### config.mk
export PLATFORM = asap7
export DESIGN_NAME = phase_sequencer_flat
export DESIGN_NICKNAME = d
export VERILOG_FILES = /design/src/rtl/phase_sequencer_if.sv /design/src/rtl/phase_sequencer.sv /design/src/flat_wrapper.sv
export SDC_FILE = /design/constraint.sdc
export NUM_CORES = 1
export LEC_CHECK = 0
export BUFFER_PORTS_ARGS = -buffer_cell BUFx2_ASAP7_75t_R
export CAP_MARGIN = 20
export CORE_AREA = 1.2 1.2 10.5 8.9
export CORNER = BC
export DETAILED_ROUTE_END_ITERATION = 7
export DIE_AREA = 0 0 11.7 10.1
export GPL_TIMING_DRIVEN = 0
export PLACE_DENSITY = 0.91
export SLEW_MARGIN = 25
export SYNTH_ARGS = -nofsm -noshare
export SYNTH_HDL_FRONTEND = slang
export SYNTH_SLANG_ARGS = --single-unit
### constraint.sdc
# times in ps, capacitances in fF
create_clock -name clk -period 330 [get_ports clk]
set_input_delay 66 -clock clk [delete_from_list [all_inputs] [get_ports clk]]
set_output_delay 66 -clock clk [all_outputs]
set_load 10 [all_outputs]
### src/rtl/phase_sequencer_if.sv
// rtl/phase_sequencer_if.sv - run-control and phase bundle between the sequencer and its controller
interface phase_sequencer_if #(
    parameter int CNT_W = 16
);
    logic             run;
    logic             halt;
    logic [2:0]       last_phase;
    logic             mem_req;
    logic             mem_ready;
    logic             alu_busy;
    logic             step_mode;
    logic             step;
    logic [7:0]       T;
    logic             busy;
    logic             halted;
    logic             fault;
    logic             instr_done;
    logic [CNT_W-1:0] cycle_cnt;
    logic [CNT_W-1:0] instr_cnt;

    modport master (
        output run, halt, last_phase, mem_req, mem_ready, alu_busy, step_mode, step,
        input  T, busy, halted, fault, instr_done, cycle_cnt, instr_cnt
    );

    modport slave (
        input  run, halt, last_phase, mem_req, mem_ready, alu_busy, step_mode, step,
        output T, busy, halted, fault, instr_done, cycle_cnt, instr_cnt
    );
endinterface

### src/rtl/phase_sequencer.sv
// rtl/phase_sequencer.sv - one-hot timing-phase generator and run-control FSM for the 8-bit CPU
module phase_sequencer #(
    parameter int CNT_W    = 16,
    parameter int WAIT_MAX = 255
) (
    input  logic                  clk,
    input  logic                  rst,
    phase_sequencer_if.slave      bus
);
    typedef enum logic [2:0] {
        S_IDLE,
        S_RUN,
        S_PAUSE,
        S_HALTED,
        S_FAULT
    } state_t;

    localparam logic [7:0] WAIT_LAST = 8'(WAIT_MAX - 1);

    state_t           state_q, state_d;
    logic [2:0]       ph_q, ph_d;
    logic [7:0]       wait_q, wait_d;
    logic [CNT_W-1:0] cycle_q, cycle_d;
    logic [CNT_W-1:0] instr_q, instr_d;
    logic             done_q, done_d;
    logic             stall;
    logic [2:0]       end_ph;

    // Short encodings still run the fetch phases T0..T3.
    assign end_ph = (bus.last_phase < 3'd3) ? 3'd3 : bus.last_phase;
    assign stall  = (bus.mem_req & ~bus.mem_ready) | ((ph_q == 3'd6) & bus.alu_busy);

    always_ff @(posedge clk or posedge rst) begin
        if (rst) begin
            state_q <= S_IDLE;
            ph_q    <= 3'd0;
            wait_q  <= 8'd0;
            cycle_q <= '0;
            instr_q <= '0;
            done_q  <= 1'b0;
        end else begin
            state_q <= state_d;
            ph_q    <= ph_d;
            wait_q  <= wait_d;
            cycle_q <= cycle_d;
            instr_q <= instr_d;
            done_q  <= done_d;
        end
    end

    always_comb begin
        state_d = state_q;
        ph_d    = ph_q;
        wait_d  = 8'd0;
        cycle_d = cycle_q;
        instr_d = instr_q;
        done_d  = 1'b0;

        unique case (state_q)
            S_IDLE: begin
                if (bus.run) begin
                    state_d = S_RUN;
                    ph_d    = 3'd0;
                end
            end
            S_RUN: begin
                cycle_d = cycle_q + CNT_W'(1);
                if (stall) begin
                    if (wait_q == WAIT_LAST) begin
                        state_d = S_FAULT;
                    end else begin
                        wait_d = wait_q + 8'd1;
                    end
                end else if (ph_q < end_ph) begin
                    ph_d = ph_q + 3'd1;
                end else begin
                    instr_d = instr_q + CNT_W'(1);
                    done_d  = 1'b1;
                    ph_d    = 3'd0;
                    // Completion exits are prioritised: HLT beats single-step beats run-off.
                    if (bus.halt) begin
                        state_d = S_HALTED;
                    end else if (bus.step_mode) begin
                        state_d = S_PAUSE;
                    end else if (!bus.run) begin
                        state_d = S_IDLE;
                    end
                end
            end
            S_PAUSE: begin
                if (!bus.run) begin
                    state_d = S_IDLE;
                end else if (bus.step || !bus.step_mode) begin
                    state_d = S_RUN;
                    ph_d    = 3'd0;
                end
            end
            S_HALTED: state_d = S_HALTED;
            S_FAULT:  state_d = S_FAULT;
            default:  state_d = S_IDLE;
        endcase
    end

    assign bus.T          = (state_q == S_RUN) ? (8'd1 << ph_q) : 8'd0;
    assign bus.busy       = (state_q == S_RUN);
    assign bus.halted     = (state_q == S_HALTED);
    assign bus.fault      = (state_q == S_FAULT);
    assign bus.instr_done = done_q;
    assign bus.cycle_cnt  = cycle_q;
    assign bus.instr_cnt  = instr_q;
endmodule

### src/flat_wrapper.sv
// flat-port wrapper written by rule: the top's interface ports become plain ports
module phase_sequencer_flat 
#(
    parameter int CNT_W    = 16,
    parameter int WAIT_MAX = 255
)
  (clk, rst, bus_run, bus_halt, bus_last_phase, bus_mem_req, bus_mem_ready, bus_alu_busy, bus_step_mode, bus_step, bus_T, bus_busy, bus_halted, bus_fault, bus_instr_done, bus_cycle_cnt, bus_instr_cnt);
  phase_sequencer_if #(.CNT_W(CNT_W)) bus_i ();
  input  logic clk;
  input  logic rst;
  input wire logic [$bits(bus_i.run)-1:0] bus_run;
  input wire logic [$bits(bus_i.halt)-1:0] bus_halt;
  input wire logic [$bits(bus_i.last_phase)-1:0] bus_last_phase;
  input wire logic [$bits(bus_i.mem_req)-1:0] bus_mem_req;
  input wire logic [$bits(bus_i.mem_ready)-1:0] bus_mem_ready;
  input wire logic [$bits(bus_i.alu_busy)-1:0] bus_alu_busy;
  input wire logic [$bits(bus_i.step_mode)-1:0] bus_step_mode;
  input wire logic [$bits(bus_i.step)-1:0] bus_step;
  output wire logic [$bits(bus_i.T)-1:0] bus_T;
  output wire logic [$bits(bus_i.busy)-1:0] bus_busy;
  output wire logic [$bits(bus_i.halted)-1:0] bus_halted;
  output wire logic [$bits(bus_i.fault)-1:0] bus_fault;
  output wire logic [$bits(bus_i.instr_done)-1:0] bus_instr_done;
  output wire logic [$bits(bus_i.cycle_cnt)-1:0] bus_cycle_cnt;
  output wire logic [$bits(bus_i.instr_cnt)-1:0] bus_instr_cnt;
  assign bus_i.run = bus_run;
  assign bus_i.halt = bus_halt;
  assign bus_i.last_phase = bus_last_phase;
  assign bus_i.mem_req = bus_mem_req;
  assign bus_i.mem_ready = bus_mem_ready;
  assign bus_i.alu_busy = bus_alu_busy;
  assign bus_i.step_mode = bus_step_mode;
  assign bus_i.step = bus_step;
  assign bus_T = bus_i.T;
  assign bus_busy = bus_i.busy;
  assign bus_halted = bus_i.halted;
  assign bus_fault = bus_i.fault;
  assign bus_instr_done = bus_i.instr_done;
  assign bus_cycle_cnt = bus_i.cycle_cnt;
  assign bus_instr_cnt = bus_i.instr_cnt;
  phase_sequencer #(.CNT_W(CNT_W), .WAIT_MAX(WAIT_MAX)) u_core (.clk(clk), .rst(rst), .bus(bus_i));
endmodule
==> metrics.txt, run 1 <==
leak pwr between 20 and 25 nW; drt total wl 691 µm; vias between 2000 and 3000; I/O pins 56; Worst-Skew Late Latency 42 ps; Slew Viols, Final 0; clk slew on worst S/H paths roughly 32 ps; CTS tree done; Hold WC Path Type reg -> reg; Cell Rows 27; Fin Clk Skew 5.205 ps; share of cells above drive strength 1 0.3435; Synth Area per Inst 0.1480 µm²; total track usage 0.07302; post-CTS repair timing setup buffer count 0; Area growth syn-to-layout 22.03%; Critical Path Fanout Max 10; r2r worst-path depth 7; Die W around 12 µm; die height 10.10 µm; status complete, no violations; first-pass GRT wire length 1124 µm; clk root buf BUFx2; P per Cell Area 22630 nW/µm²; vias in the first global route approximately 2500; most common cell after layout, fill and taps aside BUFx2; Final Wtd Congestion 0.5440; core area between 60 and 70 µm²; maximum clock rate 3130 MHz; Num Clock Sinks 47; Max-cap violations 0; worst slack, placed 58.79 ps; worst r2r src u_core.ph_q[2]; # diodes 0; setup ws final around 11 ps; Setup TNS 0 ps; Critical Path RT approximately 260 ps; Num CTS Buffers 5; Synth Cell Area about 37 µm²; Max clock buf depth 2; largest net degree at the start of global routing 48; Worst Setup End Kind primary output; Antenna Nets Post-Route 0; CTS H-tree lvls 2; Crit Path Category reg -> out; drt wl/cell about 1.7 µm; synth unique cells 30; RSZ-0062 raised after global routing false; Sequential Power Share 0.305; gr ovfl total 0; CTS Hold Bufs 0; Min-Delay Path Depth 2; PostCTS Resize Cnt 0; VDD IR max 6403 µV; Min-Delay Endpoint u_core.bus.instr_cnt[15]; min Tclk post-route between 300 and 400 ps; Sw Pwr ~520 µW; Yosys reg bits between 40 and 50; Hold Crit Start u_core.bus.instr_cnt[15]; Internal Power roughly 520 µW; post-detailed-placement half-perimeter wirelength 554.8 µm; # setup viols final 0; Util after Layout 0.6790; Synthesis Warnings 1; reg2reg end u_core.bus.instr_cnt[12]; IO Port Bufs 55; Critical Path AT 253 ps; Starting Density 0.5564; Register-to-Register Setup Slack a little under 70 ps; post-DR vias/cell ~6.4; sequential share of the synthesized area 0.4757; nets@finish 373; worst-margin pin slew between 150 and 200 ps; Residual DRC 0; die area around 120 µm²; Clock power frac 0.103; WHS 42.84 ps; relative slew slack 0.5182; Fin. Hold Viols 0; most frequent cells in the layout 64 x BUFx2, 47 x DFFASRHQNx1, 47 x TIEHIx1; Sw Share 0.5000; critical path launch point type flop; final worst path period share 0.9681; Comb pwr share 0.593; Iteration-0 DRC Markers 47; cells after synthesis ~250; TritonRoute pass-1 iters 3
-- metal layers --
metal	wire, µm	share of wire	track usage	vias to the layer above
M1	-	-	-	992
M2	230	0.33	0.1513	1443
M5	39	0.056	0.03084	0
M3	350	0.51	0.1538	186
M6	0	0	0	0
M4	70	0.10	0.02033	44
M7	0	0	0	-
-- stage by stage --
stage               instances  power [mW]  cell area [µm²]
floorplan                 299      0.8270            39.47
CTS                       415       1.035            45.71
global placement          408      0.9233            45.05
detailed placement        408      0.9325            45.07
global route              415       1.063            45.71
finish                    415       1.034            45.71
-- logic make-up (layout without fill, tap and decap cells) --
| kind of cell | Yosys count | in the layout | share of synthesized area |
|---|---|---|---|
| buffers and inverters | 54 | 116 | 0.07435 |
| AOI/OAI and AO/OA | 20 | 20 | 0.05878 |
| DFF | 47 | 47 | 0.4757 |
| other | 1 | 47 | 0.001168 |
| and+or+nand+nor | 99 | 99 | 0.2503 |
| xor gates and xnor gates | 32 | 32 | 0.1397 |
-- power by group through the flow --
stage / Clock, mW / Sequential [mW] / Combinational (mW)
final: 0.106 / 0.315 / 0.613
after global routing: 0.111 / 0.319 / 0.632
after CTS: 0.107 / 0.314 / 0.614
after detailed placement: 0 / 0.319 / 0.613
after global placement: 0 / 0.318 / 0.605
after floorplan: 0 / 0.311 / 0.516
-- Yosys cell counts --
| cell | n | share of area |
|---|---|---|
| OR2x2 | 10 | 0.023 |
| BUFx6f | 3 | 0.012 |
| NOR2x1 | 7 | 0.016 |
| OR5x1 | 8 | 0.025 |
| AOI211x1 | 1 | 0.0047 |
| XOR2x2 | 2 | 0.0086 |
| OA211x2 | 3 | 0.0093 |
| AOI21x1 | 1 | 0.0031 |
| AO21x1 | 7 | 0.016 |
| XNOR2x1 | 7 | 0.033 |
| OA21x2 | 2 | 0.0054 |
| NAND2x1 | 9 | 0.021 |
| AO22x1 | 1 | 0.0035 |
| OAI21x1 | 2 | 0.0062 |
| NAND3x1 | 1 | 0.0043 |
| XNOR2x2 | 23 | 0.098 |
| OR4x2 | 3 | 0.0093 |
| TIEHIx1 | 1 | 0.0012 |
| AND3x1 | 19 | 0.044 |
| OR3x4 | 2 | 0.0070 |
| DFFASRHQNx1 | 47 | 0.48 |
| AND4x1 | 4 | 0.011 |
| AO32x1 | 2 | 0.0062 |
| OR4x1 | 10 | 0.027 |
| AO221x1 | 1 | 0.0039 |
| AND4x2 | 1 | 0.0031 |
| INVx1 | 47 | 0.055 |
| OR3x1 | 17 | 0.040 |
| AND2x2 | 8 | 0.019 |
| BUFx2 | 4 | 0.0078 |
-- critical path, cell delays in order (launching register included) --
cell	delay [ps]
DFFASRHQNx1	60
INVx1	19
OR3x1	27
INVx1	21
BUFx2	30
AND4x2	27
BUFx2	26
-- flip-flops by register name, summed over array words and instances, names as in the netlist --
register and cells:
u_core.bus.instr_cnt 16, u_core.ph_q 3, u_core.wait_q 8, u_core.bus.cycle_cnt 16
u_core.state_q 3, u_core.bus.instr_done 1
-- worst max path at each step --
| stage | from | end | cells after the start |
|---|---|---|---|
| CTS | u_core.state_q[1] | bus_T[0] | 6 |
| detailed placement | bus_last_phase[2] | u_core.bus.instr_cnt[12] | 8 |
| global route | u_core.state_q[1] | bus_T[0] | 6 |
| floorplan | u_core.state_q[1] | bus_T[1] | 5 |
| global placement | bus_last_phase[0] | u_core.bus.instr_cnt[12] | 8 |
| finish | u_core.state_q[1] | bus_T[0] | 6 |
-- cell type report --
type / count / area, µm²
Buffer: 7 / 0.7290
Clock buffer: 6 / 0.5395
Clock inverter: 1 / 0.1021
Fill cell: 336 / 21.61
Inverter: 47 / 2.070
Multi-Input combinational cell: 151 / 16.81
Sequential cell: 47 / 17.82
Tap cell: 54 / 1.575
Tie cell: 47 / 2.056
Timing Repair Buffer: 55 / 4.010
(Power assumes the default switching activity.)
==> inputs of run 2 (changes only) <==
Settings changed: ABC_AREA from default to 1, CAP_MARGIN 20 to default, CORE_AREA 1.2 1.2 10.5 8.9 to 1.2 1.2 10.9 9.2, DIE_AREA 0 0 11.7 10.1 to 0 0 12.1 10.4, GPL_TIMING_DRIVEN 0 to default.
==> run 2 against run 1 <==
Net effect:
- count of clock-buffer cells in the layout is the same
- power shrank 13%
- final cell count up 13%
- sequential share of layout area down 2.8 points
- worst hold slack lost 2.5 ps
- critical path type unchanged
- routed wire length is the same
- largest power group unchanged
- highest routed layer unchanged
- utilization shrank 2.4 points
- combinational power shrank 14%
- synthesized area grew 10%
- critical endpoint is now bus_T[4]
- setup slack better by 50 ps
==> metrics.txt, run 2 <==
CTS Hold Bufs 0 (unchanged); P per Cell Area 18170 nW/µm² (-20%); die area 125.8 µm² (+6.5%); Yosys reg bits 47 (unchanged); critical path launch point type flop; Cell Rows 29 (+7.4%); Antenna Nets Post-Route 0 (unchanged); placed insts 461 (+13%); sequential share of the synthesized area 0.4310 (-0.04463); # setup viols final 0 (unchanged); Hold WC Path Type in -> reg; leak pwr 23.88 nW (+1.7%); largest net degree at the start of global routing 48 (unchanged); Iteration-0 DRC Markers 74 (+57%); final std cells w/o fill 468 (+13%); die height 10.40 µm (+3.0%); Num CTS Buffers 5 (unchanged); cells after synthesis 304 (+20%); IO Port Bufs 55 (unchanged); Fin. Hold Viols 0 (unchanged); clk root buf BUFx2; Critical Path AT 204 ps (-50 ps); Num Clock Sinks 47 (unchanged); WHS 40.32 ps (-2.524 ps); Setup TNS 0 ps (unchanged); core area 75.26 µm² (+12%); min Tclk post-route 269.5 ps (-49.99 ps); total track usage 0.06993 (-0.003094); Synth Flop Type DFFASRHQNx1; Max clock buf depth 2 (unchanged); share of the synthesized area in the top cell type 0.4310 (-0.04463); wl on M2 257 µm (+12%); Yosys top cell by area DFFASRHQNx1; drt wl/cell 1.476 µm (-11%); Fin Clk Skew 5.072 ps (-0.1329 ps); most frequent cells in the layout 61 x BUFx2, 59 x INVx1, 47 x DFFASRHQNx1, 47 x TIEHIx1, 41 x NOR2x1; worst-margin pin slew 107.9 ps (-46.32 ps); cell with the most instances after synthesis INVx1; final worst path period share 0.8167 (-0.1515); nets@finish 422 (+13%); routed wl M4 47 µm (-33%); clk slew on worst S/H paths 30 ps (-2 ps); Total Power 896.0 µW (-13%); RSZ-0062 raised after global routing false; maximum clock rate 3711 MHz (+19%); Slew Viols, Final 0 (unchanged); share of cells above drive strength 1 0.2683 (-0.07520); Worst-Skew Late Latency 41 ps (about the same); post-CTS repair timing setup buffer count 0 (unchanged); vias in the first global route 2639 (+3.9%); I/O pins 56 (unchanged); synth unique cells 26 (-13%); uppermost routed layer M5; Synth top cells by count 59 x INVx1, 47 x DFFASRHQNx1, 41 x NOR2x1; Critical Path Fanout Max 17 (+7); Starting Density 0.5492 (-0.007219); worst slack, placed 87.35 ps (+28.56 ps); setup ws final 60.50 ps (+49.99 ps); post-DR vias/cell 5.865 (-8.7%); drt total wl 691 µm (unchanged); VDD IR max 6295 µV (-1.7%); Synth Area per Inst 0.1360 µm² (-8.2%); Final Wtd Congestion 0.5638 (+3.6%); most common cell after layout, fill and taps aside BUFx2; Synth Cell Area 41.33 µm² (+10%); post-detailed-placement half-perimeter wirelength 572.6 µm (+3.2%); FFs w/ async S/R, synth 1.000 (unchanged); Die W 12.10 µm (+3.4%); PostCTS Resize Cnt 0 (unchanged); CTS H-tree lvls 2 (unchanged); TritonRoute pass-1 iters 3 (unchanged); Critical Path RT 264 ps (about the same); Synth area leaders DFFASRHQNx1 43%, NOR2x1 8.7%, XOR2x2 7.4%; Max-cap violations 0 (unchanged); WL M3 355 µm (+1.4%); gr ovfl total 0 (unchanged); Synthesis Warnings 1 (unchanged); Residual DRC 0 (unchanged); Crit Path Category reg -> out; Area growth syn-to-layout 19.30%; vias 2745 (+3.0%); status complete, no violations; Worst Setup End Kind primary output; first-pass GRT wire length 1182 µm (+5.2%); relative slew slack 0.6629 (+0.1447); CTS tree done; # diodes 0 (unchanged)
-- run 2: area by class of cell --
class	count	area, µm²
clock buffer	6	0.4374
fill	369	25.95
tap	58	1.691
timing repair buffer	56	4.097
inverter	63	2.872
tie	47	2.056
clock inverter	1	0.07290
sequential	47	17.82
multi-input combinational	190	20.27
-- run 2: report_power, final --
group | leakage (nW) | switching (mW) | internal [mW]
registers | 5.08 | 0.0581 | 0.219
logic | 18.5 | 0.357 | 0.171
clock network | 0.310 | 0.0646 | 0.0262
total | 23.9 | 0.479 | 0.417
-- run 2: per-layer routing --
metal	vias up	track usage
M1	1093	-
M2	1476	0.1565
M3	137	0.1415
M4	39	0.01716
M5	0	0.02611
M6	0	0
M7	-	0
-- run 2: worst max-delay path, stage by stage (launching register included) --
cell and delay, ps:
DFFASRHQNx1 63, NAND2x2 13, NOR2x2 29, AND4x1 29, BUFx2 27
-- run 2: cells by family (layout without fill, tap and decap cells) --
group | Yosys count | count (layout) | share of synthesized area
compound gates | 41 | 41 | 0.1090
xor+xnor | 20 | 20 | 0.07795
buf+inv | 66 | 126 | 0.07760
flops | 47 | 47 | 0.4310
other cells | 1 | 47 | 0.001058
simple gates | 129 | 129 | 0.3034
-- run 2: path summary, 6_finish.rpt --
check                                             start                      end  slack [ps]  cells past startpoint
worst max-delay path                  u_core.state_q[1]                 bus_T[4]          61                      4
worst min-delay path                           bus_halt        u_core.state_q[0]          40                      3
worst max register to register        u_core.state_q[1]  u_core.bus.instr_cnt[3]          80                      7
worst min register to register  u_core.bus.instr_cnt[9]  u_core.bus.instr_cnt[9]          41                      1
max in group asynchronous                           rst         u_core.wait_q[3]         248                      3
min in group asynchronous                           rst  u_core.bus.instr_cnt[1]          52                      3
-- run 2: per-stage QoR --
step	util	instance area, µm²
2_1_floorplan	-	43.35
3_3_place_gp	0.6484	48.80
3_5_place_dp	0.6484	48.80
4_1_cts	0.6552	49.31
5_1_grt	0.6552	49.31
6_report	0.6552	49.31
==> inputs of run 3 (changes only) <==
Settings changed: CORE_AREA 1.2 1.2 10.9 9.2 to 1.2 1.2 11.4 9.6, DIE_AREA 0 0 12.1 10.4 to 0 0 12.6 10.8, PLACE_DENSITY 0.91 to 0.87.
Clock period 330 ps to 230 ps, I/O delays scaled along.
==> run 3 against run 2 <==
Net effect:
- critical path depth increased by 5
- flip-flop and latch count unchanged
- setup slack got worse by 54 ps
- critical path type is now reg -> reg
- final cell count increased by 4.5%
- highest routed layer unchanged
- sequential power increased by 37%
- sequential share of layout area decreased by 1.6 points
- via count increased by 5.5%
- count of clock-buffer cells in the layout increased by 2
- worst hold slack got worse by 20 ps
- register-to-register slack got worse by 74 ps
- critical endpoint is now u_core.bus.instr_cnt[14]
==> metrics.txt, run 3 (same netlist as run 2, synthesis figures left out) <==
CTS Hold Bufs 0 (unchanged); most common cell after layout, fill and taps aside INVx1; setup ws final 6.334 ps (-54.17 ps); drt total wl 740 µm (+7.1%); # setup viols final 0 (unchanged); clk slew on worst S/H paths 30 ps (about the same); Placed Area 49.64 µm² (+1.7%); relative slew slack 0.6485 (-0.01439); leak pwr 26.33 nW (+10%); Fin. Hold Viols 0 (unchanged); critical path launch point type flop; first-pass GRT wire length 1214 µm (+2.7%); WL M3 381 µm (+7.3%); Starting Density 0.5027 (-0.04654); Finished Cell Area 51.53 µm² (+4.5%); # diodes 0 (unchanged); Hold WC Path Type in -> reg; vias 2895 (+5.5%); Clock power frac 0.120 (+0.019); routed wl M4 44 µm (-6.4%); I/O pins 56 (unchanged); die height 10.80 µm (+3.8%); post-DR vias/cell 5.920 (+0.94%); Slew Viols, Final 0 (unchanged); Fin Clk Skew 4.366 ps (-0.7064 ps); Max-cap violations 0 (unchanged); P per Cell Area 27420 nW/µm² (+51%); min Tclk post-route between 200 and 250 ps; Cell Rows 30 (+3.4%); CTS tree done; Worst-Skew Late Latency 41 ps (about the same); Residual DRC 0 (unchanged); CTS H-tree lvls 2 (unchanged); total track usage 0.06760 (-0.002329); uppermost routed layer M5; final worst path period share 0.9725; largest net degree at the start of global routing 48 (unchanged); Critical Path AT 251 ps (+47 ps); wl on M2 281 µm (+9.3%); maximum clock rate 4471 MHz; Area growth syn-to-layout 24.66%; Antenna Nets Post-Route 0 (unchanged); gr ovfl total 0 (unchanged); VDD IR max 11820 µV (+88%); worst slack, placed 11.62 ps (-75.73 ps); Die W 12.60 µm (+4.1%); Num Clock Sinks 47 (unchanged); TritonRoute pass-1 iters 2 (-1); die area 136.1 µm² (+8.1%); nets@finish 440 (+4.3%); drt wl/cell 1.513 µm (+2.5%); Worst Setup End Kind flop; Crit Path Category reg -> reg; status complete, no violations; worst-margin pin slew 112.5 ps (+4.604 ps); Sw Pwr 710.4 µW (+48%); Final Wtd Congestion 0.5743 (+1.9%); Sw Share 0.5029 (-0.03222); core area 82.23 µm² (+9.3%); Num CTS Buffers 5 (unchanged); Filler cells 427 (+16%); Comb pwr share 0.611 (+0.022); share of cells above drive strength 1 0.3030 (+0.03474); vias in the first global route 2740 (+3.8%); Critical Path RT 257 ps (-7 ps); post-detailed-placement half-perimeter wirelength 592.2 µm (+3.4%); IO Port Bufs 55 (unchanged); clk root buf BUFx2; Iteration-0 DRC Markers 66 (-11%); Critical Path Fanout Max 7 (-10); Total Power 1.413 mW (+58%); Max clock buf depth 2 (unchanged); Sequential Power Share 0.268 (-0.041); Util after Layout 0.6266 (-0.02858); Internal Power 702.2 µW (+69%); most frequent cells in the layout 58 x INVx1, 53 x BUFx2, 47 x DFFASRHQNx1, 47 x TIEHIx1, 41 x NOR2x1
[run 3: cell count changes in the layout (fill, tap and decap cells not counted)]
cell	before	now
INVx2	1	2
BUFx6f	0	3
INVx1	59	58
INVx3	3	2
BUFx3	1	24
BUFx8	0	2
BUFx2	61	53
[run 3: critical path, stage by stage (launching register included)]
cell	delay [ps]
DFFASRHQNx1	53
NAND2x2	17
NOR2x2	10
BUFx3	21
INVx3	13
NOR2x2	15
NAND2x2	28
NOR2x2	18
NAND2x1	14
XOR2x1	16
[run 3: area by class of cell]
class	instances	area, µm²	share of cell area
Multi-Input combinational cell	190	20.27	0.3933
Sequential cell	47	17.82	0.3458
Timing Repair Buffer	74	5.963	0.1157
Inverter	63	2.887	0.05603
Tie cell	47	2.056	0.03990
Tap cell	60	1.750	0.03396
Clock buffer	8	0.7873	0.01528
[run 3: metrics by stage]
step / TNS (ps) / hold WS, ps / instances
6_report: 0 / 20.66 / 489
5_1_grt: -0.5753 / 18.02 / 489
4_1_cts: 0 / 19.14 / 482
3_5_place_dp: 0 / 39.36 / 472
3_3_place_gp: 0 / 39.09 / 472
2_1_floorplan: 0 / 38.11 / 350
[run 3: final timing paths]
path	from	end	slack, ps	cells after the start
min in group asynchronous	rst	u_core.wait_q[7]	32	3
worst max-delay path	u_core.state_q[2]	u_core.bus.instr_cnt[14]	6	9
worst min register to register	u_core.bus.instr_cnt[9]	u_core.bus.instr_cnt[9]	40	1
worst min-delay path	bus_halt	u_core.state_q[0]	21	3
worst max register to register	u_core.state_q[2]	u_core.bus.instr_cnt[14]	6	9
max in group asynchronous	rst	u_core.bus.instr_cnt[1]	167	3
[run 3: per-layer routing]
metal	vias to the layer above	track usage
M1	1129	-
M2	1573	0.1436
M3	151	0.1476
M4	42	0.01259
M5	0	0.02377
M6	0	0
M7	-	0
[run 3: power by group through the flow]
stage | clock network [mW] | logic (mW) | registers, mW
after floorplan | 0 | 0.677 | 0.386
after global routing | 0.180 | 0.897 | 0.384
after detailed placement | 0 | 0.807 | 0.391
final | 0.170 | 0.863 | 0.379
after CTS | 0.172 | 0.827 | 0.380
after global placement | 0 | 0.800 | 0.388
[run 3: timing repair]
item / in CTS / in global routing
gates resized for setup: 6 / 9
pin swaps: 0 / 3
hold endpoints to repair: 0 / 0
endpoints found under the setup margin: 8 / 11
setup buffers: 2 / 7
